[src/rtl/hv_sign_stream_buf.sv]
// Sign-vector accumulator with a packing FIFO feeding an AXI4-Stream master.
// Per-bit saturating counters are snapshotted on s_fin and streamed PACK per beat.
module hv_sign_stream_buf #(
  parameter int LANE        = 32,
  parameter int CNT_W       = 8,
  parameter int PACK        = 2,
  parameter int DEPTH       = 8,
  parameter int FRAME_BEATS = 16
) (
  input  logic                     clk,
  input  logic                     rst,
  input  logic                     acc_v,
  input  logic [LANE-1:0]          result,
  input  logic                     s_fin,
  input  logic                     k_fin,
  output logic [LANE*PACK-1:0]     m_axis_tdata,
  output logic                     m_axis_tvalid,
  input  logic                     m_axis_tready,
  output logic                     m_axis_tlast,
  output logic [$clog2(DEPTH):0]   fifo_level,
  output logic                     overflow
);

  localparam int AW = $clog2(DEPTH);
  localparam int LW = AW + 1;
  localparam int BW = (FRAME_BEATS > 1) ? $clog2(FRAME_BEATS) : 1;
  localparam logic [CNT_W-1:0] CMAX = {1'b0, {(CNT_W-1){1'b1}}};
  localparam logic [CNT_W-1:0] CMIN = {1'b1, {(CNT_W-2){1'b0}}, 1'b1};
  localparam logic [BW-1:0] LAST_BEAT = BW'(FRAME_BEATS - 1);

  logic [CNT_W-1:0]     cnt    [LANE];
  logic [CNT_W-1:0]     cnt_nx [LANE];
  logic [LANE-1:0]      sign;
  logic [LANE-1:0]      mem    [DEPTH];
  logic [AW-1:0]        wr_ptr;
  logic [AW-1:0]        rd_ptr;
  logic [LW-1:0]        level;
  logic [BW-1:0]        beat;
  logic [LANE*PACK-1:0] pack_data;
  logic                 free;
  logic                 pop;
  logic                 full;
  logic                 push;

  assign free = !m_axis_tvalid || m_axis_tready;
  assign pop  = free && (level >= LW'(PACK));
  assign full = (level == LW'(DEPTH));
  // a pop at the same edge frees room, so the write still lands
  assign push = s_fin && (!full || pop);

  assign fifo_level   = level;
  assign m_axis_tlast = m_axis_tvalid && (beat == LAST_BEAT);

  // saturating next-count and the sign it implies (tie gives 0)
  always_comb begin
    for (int i = 0; i < LANE; i++) begin
      cnt_nx[i] = cnt[i];
      if (acc_v) begin
        if (result[i]) begin
          if (cnt[i] != CMAX) cnt_nx[i] = cnt[i] + CNT_W'(1);
        end else begin
          if (cnt[i] != CMIN) cnt_nx[i] = cnt[i] - CNT_W'(1);
        end
      end
      sign[i] = !cnt_nx[i][CNT_W-1] && (cnt_nx[i] != '0);
    end
  end

  // gather the PACK oldest entries, oldest in the low lane
  always_comb begin
    pack_data = '0;
    for (int k = 0; k < PACK; k++) begin
      pack_data[k*LANE +: LANE] = mem[rd_ptr + AW'(k)];
    end
  end

  // bit counters: accumulate, cleared by either finish strobe
  always_ff @(posedge clk) begin
    for (int i = 0; i < LANE; i++) begin
      if (rst || s_fin || k_fin) cnt[i] <= '0;
      else                       cnt[i] <= cnt_nx[i];
    end
  end

  // FIFO storage; contents need no reset since level gates reads
  always_ff @(posedge clk) begin
    if (!rst && push) mem[wr_ptr] <= sign;
  end

  // FIFO pointers, level and sticky overflow
  always_ff @(posedge clk) begin
    if (rst) begin
      wr_ptr   <= '0;
      rd_ptr   <= '0;
      level    <= '0;
      overflow <= 1'b0;
    end else begin
      if (push) wr_ptr <= wr_ptr + AW'(1);
      if (pop)  rd_ptr <= rd_ptr + AW'(PACK);
      level <= level + LW'(push) - (pop ? LW'(PACK) : '0);
      if (s_fin && !push) overflow <= 1'b1;
    end
  end

  // output beat register, held while the sink stalls
  always_ff @(posedge clk) begin
    if (rst) begin
      m_axis_tvalid <= 1'b0;
      m_axis_tdata  <= '0;
    end else if (pop) begin
      m_axis_tvalid <= 1'b1;
      m_axis_tdata  <= pack_data;
    end else if (free) begin
      m_axis_tvalid <= 1'b0;
    end
  end

  // frame beat counter, advances on each accepted beat
  always_ff @(posedge clk) begin
    if (rst) begin
      beat <= '0;
    end else if (m_axis_tvalid && m_axis_tready) begin
      beat <= (beat == LAST_BEAT) ? '0 : beat + BW'(1);
    end
  end

endmodule

[config.mk]
export PLATFORM = ihp-sg13g2
export DESIGN_NAME = hv_sign_stream_buf
export DESIGN_NICKNAME = d
export VERILOG_FILES = /design/src/rtl/hv_sign_stream_buf.sv
export SDC_FILE = /design/constraint.sdc
export NUM_CORES = 1
export LEC_CHECK = 0
export BUFFER_PORTS_ARGS = -buffer_cell sg13g2_buf_2
export CAP_MARGIN = 20
export CELL_PAD_IN_SITES_DETAIL_PLACEMENT = 0
export CELL_PAD_IN_SITES_GLOBAL_PLACEMENT = 1
export CORE_UTILIZATION = 45
export CTS_CLUSTER_DIAMETER = 150
export DETAILED_ROUTE_END_ITERATION = 10
export PLACE_DENSITY = 0.77
export SLEW_MARGIN = 40
export SYNTH_ARGS = -nofsm -noshare
export SYNTH_HDL_FRONTEND = slang
export SYNTH_SLANG_ARGS = --single-unit
[constraint.sdc]
create_clock -name clk -period 1.8 [get_ports clk]
set_clock_uncertainty 0.1 [all_clocks]
set_input_delay 0.18 -clock clk [delete_from_list [all_inputs] [get_ports clk]]
set_output_delay 0.18 -clock clk [all_outputs]
set_load 0.01 [all_outputs]
; Yosys cells after proc, flatten, opt, wreduce, memory -nomap -nowiden
; Memory sizes are Yosys's and may differ from the RTL's. A register that Yosys moved wholly into a read port is not among the register bits.
; Cells that the tools add are included.
[classes]
n_addsub = 70
n_mul = 0
div_mod_pow = 0
n_lt_le_gt_ge = 1
eq_ne = 66
shift = 0
muxes = 169
bitwise_logic = 32
n_reduce_logical = 111
[ops]
columns = cell, count
row1 = $mux W8, 160
row2 = $add A8 B1 Y8 const B, 32
row3 = $ne A8 B7 Y1 const B, 32
row4 = $ne A8 B8 Y1 const B, 32
row5 = $reduce_bool A8 Y1, 32
row6 = $sub A8 B1 Y8 const B, 32
row7 = $logic_and A1 B1 Y1, 38
row8 = $logic_not A1 Y1, 36
row9 = $or A1 B1 Y1, 32
row10 = $eq A4 B4 Y1 const B, 2
row11 = $mux W1, 7
row12 = $add A3 B1 Y3 const B, 2
row13 = $add A4 B1 Y4, 1
row14 = $add A4 B1 Y4 const B, 1
row15 = $ge A4 B2 Y1 const B, 1
row16 = $logic_or A1 B1 Y1, 4
row17 = $mux W4, 1
row18 = $sub A4 B2 Y4, 1
row19 = $add A3 B2 Y3 const B, 1
row20 = $mux W2, 1
row21 = $reduce_bool A2 Y1, 1
[word_totals]
reg_bits = 16
latchBits = 0
mem_bits_rw = 512
mem_bits_ro = 0
input_bits = 38
elab_cells = 457
memories = 2
[memory_table]
columns = name, words, word_bits, rd, rd_ports_with_merged_regs, write_ports, line
row1 = cnt, 32, 8, 32, 0, 32, 31  ; logic [CNT_W-1:0] cnt [LANE];
row2 = mem, 8, 32, 2, 2, 1, 34  ; logic [LANE-1:0] mem [DEPTH];

; Depth between registers and ports, before layout
; Gate-level depths: netlist (run 1).
[logic_depth]
ltp_word = 8
ltp_mapped = 11
ltp_nobuf = 6

; Worst setup path before layout (run 1)
; No wires, ideal clock.
[synth_path]
kind = reg2reg
from = memory cnt[25][1] (netlist: cnt[1][73])
to = memory mem[0][25]
setup_time_ns = 0.134
t_arrival_ns = 1.201
required_time_ns = 1.566
path_slack_ns = 0.366
path_stages_with_launch = 11
period_less_slack_ns = 1.434
cell_sequence = dfrbpq_1 -> buf_8 -> or2_1 -> buf_2 -> or4_1 -> buf_4 -> o21ai_1 -> nand3_1 -> a221oi_1 -> buf_4 -> a221oi_1
[synth_rtl]
columns = item, line
row1 = "start, declared", 31
row2 = "end, declared", 34

; Worst setup path in the final report (run 1)
[layout_path]
from = input m_axis_tready
to = memory mem[7][22]
[layout_between]
elab_chain_cells = 7
[layout_rtl]
columns = item, line
row1 = "start, declared", 18  ; input logic m_axis_tready,
row2 = $logic_or A1 B1 Y1, 45  ; assign free = !m_axis_tvalid || m_axis_tready;
row3 = $logic_and A1 B1 Y1, 46  ; assign pop = free && (level >= LW'(PACK));
row4 = $logic_or A1 B1 Y1, 49  ; assign push = s_fin && (!full || pop);
row5 = $logic_and A1 B1 Y1, 49
row6 = $logic_and A1 B1 Y1, 87  ; if (!rst && push) mem[wr_ptr] <= sign;
row7 = $mux W1, 87
row8 = $mux W1 (not written as such), 87
; Every way passes these cells.

==> results of run 1 <==
## where the power goes
part	switching, µW	internal, µW
Clock	4100	7820
Combinational	2090	1600
Sequential	529	19600
## cells in the mapped netlist (79+ instances only)
cell / count
buf_1: 191
nor3_1: 125
nand3_1: 130
nand2_1: 629
dfrbpq_1: 591
nand4_1: 127
buf_2: 241
buf_4: 189
nor2_1: 304
inv_1: 106
and4_1: 79
and3_1: 100
a22oi_1: 104
o21ai_1: 417
and2_1: 133
a21oi_1: 277
## cells by family after synthesis
family | after synthesis | synth area share (%)
buf+inv | 792 | 12.0
simple gates | 1987 | 26.3
compound gates | 931 | 13.2
xor+xnor | 122 | 2.53
flops | 591 | 41.3
mux | 109 | 4.64
other cells | 1 | 0.0104
## timing repair
item                                    CTS  global route
endpoints found under the hold margin     6             0
endpoints found under the setup margin    0            12
hold buffers                              2             0
resized for setup                         0             3
setup buffers                             0             0
## sequential cells by signal (all words and copies together) (netlist names)
| name | flops |
|---|---|
| m_axis_tdata | 64 |
| cnt | 256 |
| wr_ptr | 3 |
| overflow | 1 |
| rd_ptr | 2 |
| beat | 4 |
| m_axis_tvalid | 1 |
| mem | 256 |
| fifo_level | 4 |
## per-stage QoR
step / worst slack, ps / hold slack (ps) / instances
4_1_cts: 113 / 19.2 / 5162
6_report: 53.8 / 77.6 / 5162
2_1_floorplan: 366 / 162 / 5123
5_1_grt: 1.29 / 46.5 / 5162
3_5_place_dp: 16.8 / 176 / 5062
3_3_place_gp: 19.2 / 171 / 5062
## layout make-up
class / count / share of cell area [%]
repair buffers: 624 / 7.43
clock buffers: 97 / 5.74
inverters: 109 / 0.781
tie cells: 591 / 5.59
clock inverters: 1 / 0.00710
multi-input cells: 3149 / 42.7
flip-flops and latches: 591 / 37.8
## per-layer routing
layer	vias up	global-route usage (%)	routed length (µm)
Metal3	591	14.6	57800
Metal1	16800	-	-
Metal4	2	0.0587	3500
Metal2	14500	24.0	75000
Metal5	-	0	12
## worst paths after layout
kind	to	cells after the start	slack, ps
hold reg to reg	mem[4][5]$_DFFE_PP_	2	180
setup reg to reg	mem[7][22]$_DFFE_PP_	6	130
setup / recovery	mem[7][22]$_DFFE_PP_	10	50
hold / removal	cnt[1][57]$_SDFF_PP0_	4	80
## worst min-delay path, cell delays in order
cell     delay, ps
buf_2           90
xnor2_1         80
a21oi_1         80
nor3_1          40
==> summary.md, run 1 <==
| Metric | Value |
|---|---|
| Status | `finished with violations` |
| Failing checks | `fanout limit` |
| I/O Pins | `109` |
| Final HPWL DP | `103,000 µm` |
| Max-fanout violation count | `1` |
| Critical path type | `input pin to register` |
| CTS root buf | `buf_16` |
| Finished Core Util | `49.5%` |
| Max stage delay on crit path | `360 ps` |
| Commonest non-fill, non-tap cell in the layout | `nand2_1` |
| Initial antenna violation count | `0` |
| Worst path arrival time | `1850 ps` |
| DP Area | `0.0722 mm²` |
| CP Max Fanout | `8` |
| Core ar. | `0.155 mm²` |
| ANT nets after route | `0` |
| Fill cells | `8,998` |
| Sequential cell area | `0.0290 mm²` |
| Cell leakage power | `5.27 µW` |
| Main synth FF type | `dfrbpq_1` |
| Die W | `430 µm` |
| Mean Syn Cell Area | `15.5 µm²` |
| Die area | `0.185 mm²` |
| Fmax | `573 MHz` |
| Fin crit share | `97.0%` |
| VDD IR max | `13.0 mV` |
| Synth Register Bits | `591` |
| Hold Vio Cnt, Final | `0` |
| P per Cell Area | `466 mW/mm²` |
| Largest net degree at the start of global routing | `17` |
| Total gr overflow | `0` |
| Worst Tran Pin Value | `406 ps` |
| RSZ-0062 raised after global routing | `no` |
| Number of global-route vias before repair | `31,700` |
| Net count, final | `5,195` |
| Number of H-tree levels | `4` |
| Hold path start | `result[23]` |
| Critical Path End Type | `register` |
| Final max-slew violation count | `0` |
| Antenna diodes | `0` |
| Gr usage total | `9.45%` |
| Worst-path clk slew | `20 ps` |
| Setup crit start | `m_axis_tready` |
| Vias per cell | `6.17` |
| Initial DRC Count | `1,767` |
| Slowest CP cell | `dlygate4sd3_1` |
| Most frequent cells in the layout | `629 x nand2_1, 591 x dfrbpq_1, 591 x tiehi` |
| Worst Path Buf+Inv | `5` |
| Share of layout cells above drive strength 1 | `8.45%` |
| Worst hold-check path type | `input pin to register` |
| First-pass GRT wire length | `213,000 µm` |
| Post-Synthesis Cells | `4,533` |
| Sink Count | `591` |
| Max Cap Viol | `0` |
| Placer Congestion | `0.466` |
| Worst path top cell family by delay | `buffers and inverters` |
| Register area share after synthesis | `41.3%` |
| Starting Density | `45.3%` |
| Routed vias | `31,900` |
| Die H | `430 µm` |
| CTS buffer count | `91` |
| Footprint of the multi-input gates | `0.0327 mm²` |
| Port bufs | `108` |
| CP required | `1910 ps` |
| CTS Buffer Depth | `3` |
| Distinct cell type count of the synthesized netlist | `40` |
| CP Cell Sequence | `dlygate4sd3_1, buf_2, nand2b_1, nor4_1, buf_1, or3_1, buf_8, buf_2, nand2_1, o21ai_1` |
| Top post-synthesis cells by area | `dfrbpq_1 41%, nand2_1 6.5%, o21ai_1 5.4%, buf_4 3.9%, a21oi_1 3.6%` |
| Synth Warn # | `1` |
| Row count | `104` |
| Final WL | `136,000 µm` |
| Startpoint types | `input pin` |
| # Taps | `0` |
| Setup TNS Final | `0 ps` |
| DR WL/cell | `26.4 µm` |
| FF-to-FF Start | `cnt[1][48]$_SDFF_PP0_` |
| Clock Latency Late Sink | `340 ps` |
| Share of the synthesized area in the top cell type | `41.3%` |
| Final Power | `35,800 µW` |
| Final Cell Area | `0.0767 mm²` |
| Drt first pass iters | `5` |
| Setup violators final | `0` |
| CTS tree | `built` |
| Area Growth Syn to Fin | `9.36%` |
| Most common cell on crit path | `buf_2` |
| DRC Markers | `0` |
| Post-synth top area cell | `dfrbpq_1` |
| Fin crit period | `1750 ps` |
| Rel. slew slack | `83.8%` |
| Cell Area, Synth | `0.0701 mm²` |
Note: power is estimated with default switching activity, not from simulation.
==> run 2, diff against run 1 <==
- CELL_PAD_IN_SITES_DETAIL_PLACEMENT: 0 -> 1
- CORE_UTILIZATION: 45 -> 30
- PLACE_DENSITY: 0.77 -> 0.56
==> summary.md, run 2 (synthesis results as in run 1) <==
| Metric | Value |
|---|---|
| Initial antenna violation count | `1` |
| Gr usage total | `7.27%` |
| CTS tree | `built` |
| Final max-slew violation count | `0` |
| CTS buffer count | `91` |
| Die W | `518 µm` |
| Setup violators final | `0` |
| # Taps | `0` |
| CP Max Fanout | `7` |
| Die area | `0.269 mm²` |
| CTS Buffer Depth | `3` |
| I/O Pins | `109` |
| Failing checks | `fanout limit` |
| Clock Latency Late Sink | `350 ps` |
| Max-fanout violation count | `1` |
| Rel. slew slack | `80.8%` |
| Starting Density | `30.2%` |
| ANT nets after route | `0` |
| Final HPWL DP | `120,000 µm` |
| Core ar. | `0.232 mm²` |
| Startpoint types | `input pin` |
| Net count, final | `5,250` |
| Setup TNS Final | `0 ps` |
| Worst-path clk slew | `20 ps` |
| Hold Vio Cnt, Final | `0` |
| RSZ-0062 raised after global routing | `no` |
| Most frequent cells in the layout | `629 x nand2_1, 591 x dfrbpq_1, 591 x tiehi` |
| Row count | `127` |
| CTS root buf | `buf_16` |
| Port bufs | `108` |
| Reg2Reg Depth | `8` |
| Commonest non-fill, non-tap cell in the layout | `nand2_1` |
| VDD IR max | `13.8 mV` |
| Area Growth Syn to Fin | `11.5%` |
| First-pass GRT wire length | `237,000 µm` |
| Placer Congestion | `0.468` |
| Max Cap Viol | `0` |
| Number of H-tree levels | `4` |
| Initial DRC Count | `1,407` |
| Share of layout cells above drive strength 1 | `9.64%` |
| Max stage delay on crit path | `360 ps` |
| Largest regs | `cnt: 256 flops, mem: 256 flops, m_axis_tdata: 64 flops` |
| Final WL | `154,000 µm` |
| Hold path start | `result[21]` |
| Largest net degree at the start of global routing | `17` |
| Cell leakage power | `9.54 µW` |
| Critical path type | `input pin to register` |
| Worst Tran Pin Value | `481 ps` |
| Sink Count | `591` |
| Worst path top cell family by delay | `buffers and inverters` |
| FF-to-FF Start | `cnt[0][16]$_SDFF_PP0_` |
| Die H | `518 µm` |
| Reg-to-Reg End | `mem[0][2]$_DFFE_PP_` |
| DRC Markers | `0` |
| DR WL/cell | `29.5 µm` |
| Slowest CP cell | `dlygate4sd3_1` |
| Number of global-route vias before repair | `33,900` |
| Vias per cell | `6.05` |
| Worst hold endpoint | `cnt[1][41]$_SDFF_PP0_` |
| Fin crit period | `1700 ps` |
| Critical path depth in cells | `11` |
| Status | `finished with violations` |
| Most common cell on crit path | `buf_2` |
| P per Cell Area | `463 mW/mm²` |
| Routed vias | `31,600` |
| Worst Path Buf+Inv | `5` |
| R2R Setup Slk | `120 ps` |
| Total gr overflow | `0` |
| Drt first pass iters | `5` |
| Finished Core Util | `33.7%` |
| Fin crit share | `94.4%` |
| Critical Path End Type | `register` |
| Worst hold-check path type | `input pin to register` |
| Antenna diodes | `0` |
| Hold path depth | `4` |
| Fmax | `589 MHz` |
| CP Cell Sequence | `dlygate4sd3_1, buf_2, nand2b_1, nor4_1, buf_2, buf_2, or3_1, buf_1, nor2_1, and2_1, a21oi_1` |
| CP required | `1930 ps` |
| Worst path arrival time | `1830 ps` |
[run 2: repair_timing]
action	4_1_cts	5_1_grt
gates cloned	0	0
setup buffers	0	1
setup endpoints to repair	17	52
hold endpoints to repair	12	0
gates resized for setup	1	10
hold buffers	7	0
[run 2: report_power, final]
part	total [µW]	internal [µW]	switching, µW
registers	20100	19600	539
clock network	12100	7830	4280
logic	3940	1780	2170
total	36200	29200	6990
[run 2: worst register-to-register path: stages (launching register included)]
cell and delay, ps:
dfrbpq_1 230, buf_1 190, and4_1 280, mux2_1 140, nand4_1 120, o21ai_1 90, and4_1 230, buf_8 110
o21ai_1 70
[run 2: worst max path at each step]
| stage | startpoint | endpoint | slack (ps) |
|---|---|---|---|
| 2_1_floorplan | cnt[1][73]$_SDFF_PP0_ | mem[0][25]$_DFFE_PP_ | 370 |
| 3_3_place_gp | acc_v | mem[5][14]$_DFFE_PP_ | -70 |
| 3_5_place_dp | acc_v | mem[4][6]$_DFFE_PP_ | -150 |
| 4_1_cts | m_axis_tvalid$_SDFFE_PP0P_ | mem[3][10]$_DFFE_PP_ | 50 |
| 5_1_grt | cnt[1][42]$_SDFF_PP0_ | mem[6][21]$_DFFE_PP_ | 0.3 |
| 6_report | m_axis_tready | mem[6][28]$_DFFE_PP_ | 100 |
[run 2: per-stage QoR]
stage	area (µm²)	std cells	setup WS, ps	hold WS [ps]	total power, µW
3_3_place_gp	73600	5110	-73.8	171	24200
3_5_place_dp	73600	5111	-148	175	24300
4_1_cts	78100	5216	46.6	6.19	36500
6_report	78200	5217	102	86.7	36200
2_1_floorplan	74400	5123	366	162	22900
5_1_grt	78200	5217	0.282	29.3	37600
[run 2: layout make-up]
cell class,count,area (µm²)
clock inverters,1,5.44
multi-input cells,3149,32800
inverters,109,599
tie cells,591,4290
fillers,16600,154000
flip-flops and latches,591,29000
repair buffers,679,7160
clock buffers,97,4400
[run 2: layer usage]
| layer | wire (µm) | share of wire, % | GRT usage [%] |
|---|---|---|---|
| Metal2 | 80400 | 52 | 16.8 |
| Metal3 | 72500 | 47 | 12.6 |
| Metal4 | 1130 | 0.73 | 0 |
| Metal5 | 24 | 0.016 | 0 |
==> run 3, diff against run 2 <==
- ABC_AREA: not set -> 1
- PLACE_DENSITY: 0.56 -> 0.57
==> summary.md, run 3 <==
| Metric | Value |
|---|---|
| DRC Markers | `0` |
| Core ar. | `0.218 mm²` |
| Sink Count | `591` |
| Row count | `123` |
| # Taps | `0` |
| VDD IR max | `19.7 mV` |
| P per Cell Area | `545 mW/mm²` |
| Starting Density | `30.2%` |
| Largest regs | `cnt: 256 flops, mem: 256 flops, m_axis_tdata: 64 flops` |
| I/O Pins | `109` |
| Worst hold-check path type | `input pin to register` |
| Fin crit share | `93.3%` |
| Initial antenna violation count | `2` |
| Final WL | `151,000 µm` |
| Main synth FF type | `dfrbpq_1` |
| Most common cell on crit path | `buf_2` |
| Area Growth Syn to Fin | `15.8%` |
| Final max-slew violation count | `0` |
| Distinct cell type count of the synthesized netlist | `35` |
| CTS buffer count | `91` |
| Mean Syn Cell Area | `13.7 µm²` |
| Most frequent cells in the layout | `1,011 x nand2_1, 591 x tiehi, 590 x dfrbpq_1` |
| FF-to-FF Start | `cnt[0][121]$_SDFF_PP0_` |
| CTS tree | `built` |
| Register area share after synthesis | `44.0%` |
| Max-fanout violation count | `1` |
| Clock Latency Late Sink | `360 ps` |
| Vias per cell | `5.55` |
| Commonest non-fill, non-tap cell in the layout | `nand2_1` |
| Routed vias | `31,400` |
| Share of layout cells above drive strength 1 | `10.6%` |
| Drt first pass iters | `5` |
| Initial DRC Count | `1,201` |
| Worst path arrival time | `1800 ps` |
| Hold Vio Cnt, Final | `0` |
| Post-synth top area cell | `dfrbpq_1` |
| Synth Warn # | `1` |
| Fmax | `595 MHz` |
| Final HPWL DP | `117,000 µm` |
| Max Cap Viol | `0` |
| Number of global-route vias before repair | `34,100` |
| Setup crit start | `rst` |
| Net count, final | `5,687` |
| Rel. slew slack | `87.1%` |
| Slowest CP cell | `dlygate4sd3_1` |
| Gr usage total | `7.73%` |
| Critical Path End Type | `register` |
| CTS Buffer Depth | `3` |
| CP endpoint | `cnt[0][106]$_SDFF_PP0_` |
| CTS root buf | `buf_16` |
| Post-Synthesis Cells | `4,795` |
| CP required | `1920 ps` |
| Largest net degree at the start of global routing | `17` |
| Metal4 routed WL | `1070 µm` |
| CP Cell Sequence | `dlygate4sd3_1, buf_2, nor3_1, buf_2, inv_1, buf_8, buf_2, buf_2, buf_1, a21oi_1` |
| Startpoint types | `input pin` |
| Total gr overflow | `0` |
| Placer Congestion | `0.468` |
| Fin crit period | `1680 ps` |
| Share of the synthesized area in the top cell type | `44.0%` |
| Port bufs | `108` |
| Die W | `503 µm` |
| Critical path type | `input pin to register` |
| Failing checks | `fanout limit` |
| Worst Tran Pin Value | `323 ps` |
| Metal2 Routed Length | `85,000 µm` |
| Worst-path clk slew | `30 ps` |
| Synth Register Bits | `591` |
| Die area | `0.253 mm²` |
| Top post-synthesis cells by area | `dfrbpq_1 44%, nand2_1 11%, nand3_1 6.6%, a21oi_1 5.3%, nor2_1 5.2%` |
| R2R Setup Slk | `130 ps` |
| First-pass GRT wire length | `234,000 µm` |
| Metal3 wirelength from detailed routing | `65,400 µm` |
| Cell Area, Synth | `0.0658 mm²` |
| Number of H-tree levels | `4` |
| Most frequent cell after synthesis | `nand2_1` |
| Setup TNS Final | `0 ps` |
| Post-synth top cells | `1,016 x nand2_1, 591 x dfrbpq_1, 482 x nand3_1` |
| CP Max Fanout | `8` |
| Max stage delay on crit path | `360 ps` |
| Die H | `503 µm` |
| Setup violators final | `0` |
| Status | `finished with violations` |
| Hold slack | `91.6 ps` |
| Reg-to-Reg End | `mem[0][15]$_DFFE_PP_` |
| DR WL/cell | `26.8 µm` |
| Final Power | `41,600 µW` |
| ANT nets after route | `0` |
| Cell leakage power | `8.68 µW` |
| Reg2Reg Depth | `10` |
## run 3: worst min path at each step
stage / start / to / slack (ps) / depth (start not counted)
finish: result[16] / cnt[1][7]$_SDFF_PP0_ / 90 / 4
floorplan: beat[3]$_SDFFE_PP0P_ / beat[3]$_SDFFE_PP0P_ / 160 / 1
detailed placement: mem[6][23]$_DFFE_PP_ / mem[6][23]$_DFFE_PP_ / 180 / 2
global route: result[12] / cnt[0][97]$_SDFF_PP0_ / 30 / 5
global placement: beat[3]$_SDFFE_PP0P_ / beat[3]$_SDFFE_PP0P_ / 180 / 1
CTS: result[27] / cnt[1][89]$_SDFF_PP0_ / 4 / 4
## run 3: per-layer routing
metal / vias to the layer above / part of all wire (%) / track usage [%]
Metal3: 142 / 43 / 12.4
Metal5: - / 0.00066 / 0
Metal2: 14200 / 56 / 19.1
Metal4: 2 / 0.71 / 0.0277
Metal1: 17000 / - / -
## run 3: final cells by class
class / count / area, µm²
fillers: 16000 / 141000
multi-input cells: 3369 / 30100
flip-flops and latches: 591 / 29000
repair buffers: 595 / 6160
clock buffers: 97 / 4400
tie cells: 591 / 4290
inverters: 410 / 2310
clock inverters: 1 / 5.44
diodes: 1 / 5.44
## run 3: report_power, final
group          total, µW  internal (µW)  switching [µW]
Clock              12100           7830            4280
Combinational       7780           3100            4680
Sequential         21700          20800             833
Total              41600          31700            9800
## run 3: timing repair
action                                 CTS  global route
gates resized for setup                  0            32
endpoints found under the hold margin   26             0
setup endpoints to repair                0           129
hold buffers                            18             0
setup buffers                            0            24
## run 3: logic make-up after synthesis
logic type / synth area share (%)
and+or+nand+nor: 30.8
muxes: 1.76
DFF: 44.0
buffers and inverters: 10.4
AOI/OAI and AO/OA: 9.93
xor gates and xnor gates: 3.11
other: 0.0110
## run 3: through the flow
step	worst slack, ps	cell area (µm²)	utilization [%]	instances
3_3_place_gp	-45.0	71100	32.7	5511
2_1_floorplan	387	70100	-	5385
6_report	120	76200	35.0	5655
5_1_grt	-11.7	76200	35.0	5655
3_5_place_dp	-185	71100	32.7	5514
4_1_cts	85.4	75800	34.8	5630
## run 3: critical path, delay by kind of cell
family          cells  cell delay [ps]
buf+inv             8             1410
simple gates        1              110
compound gates      1               90
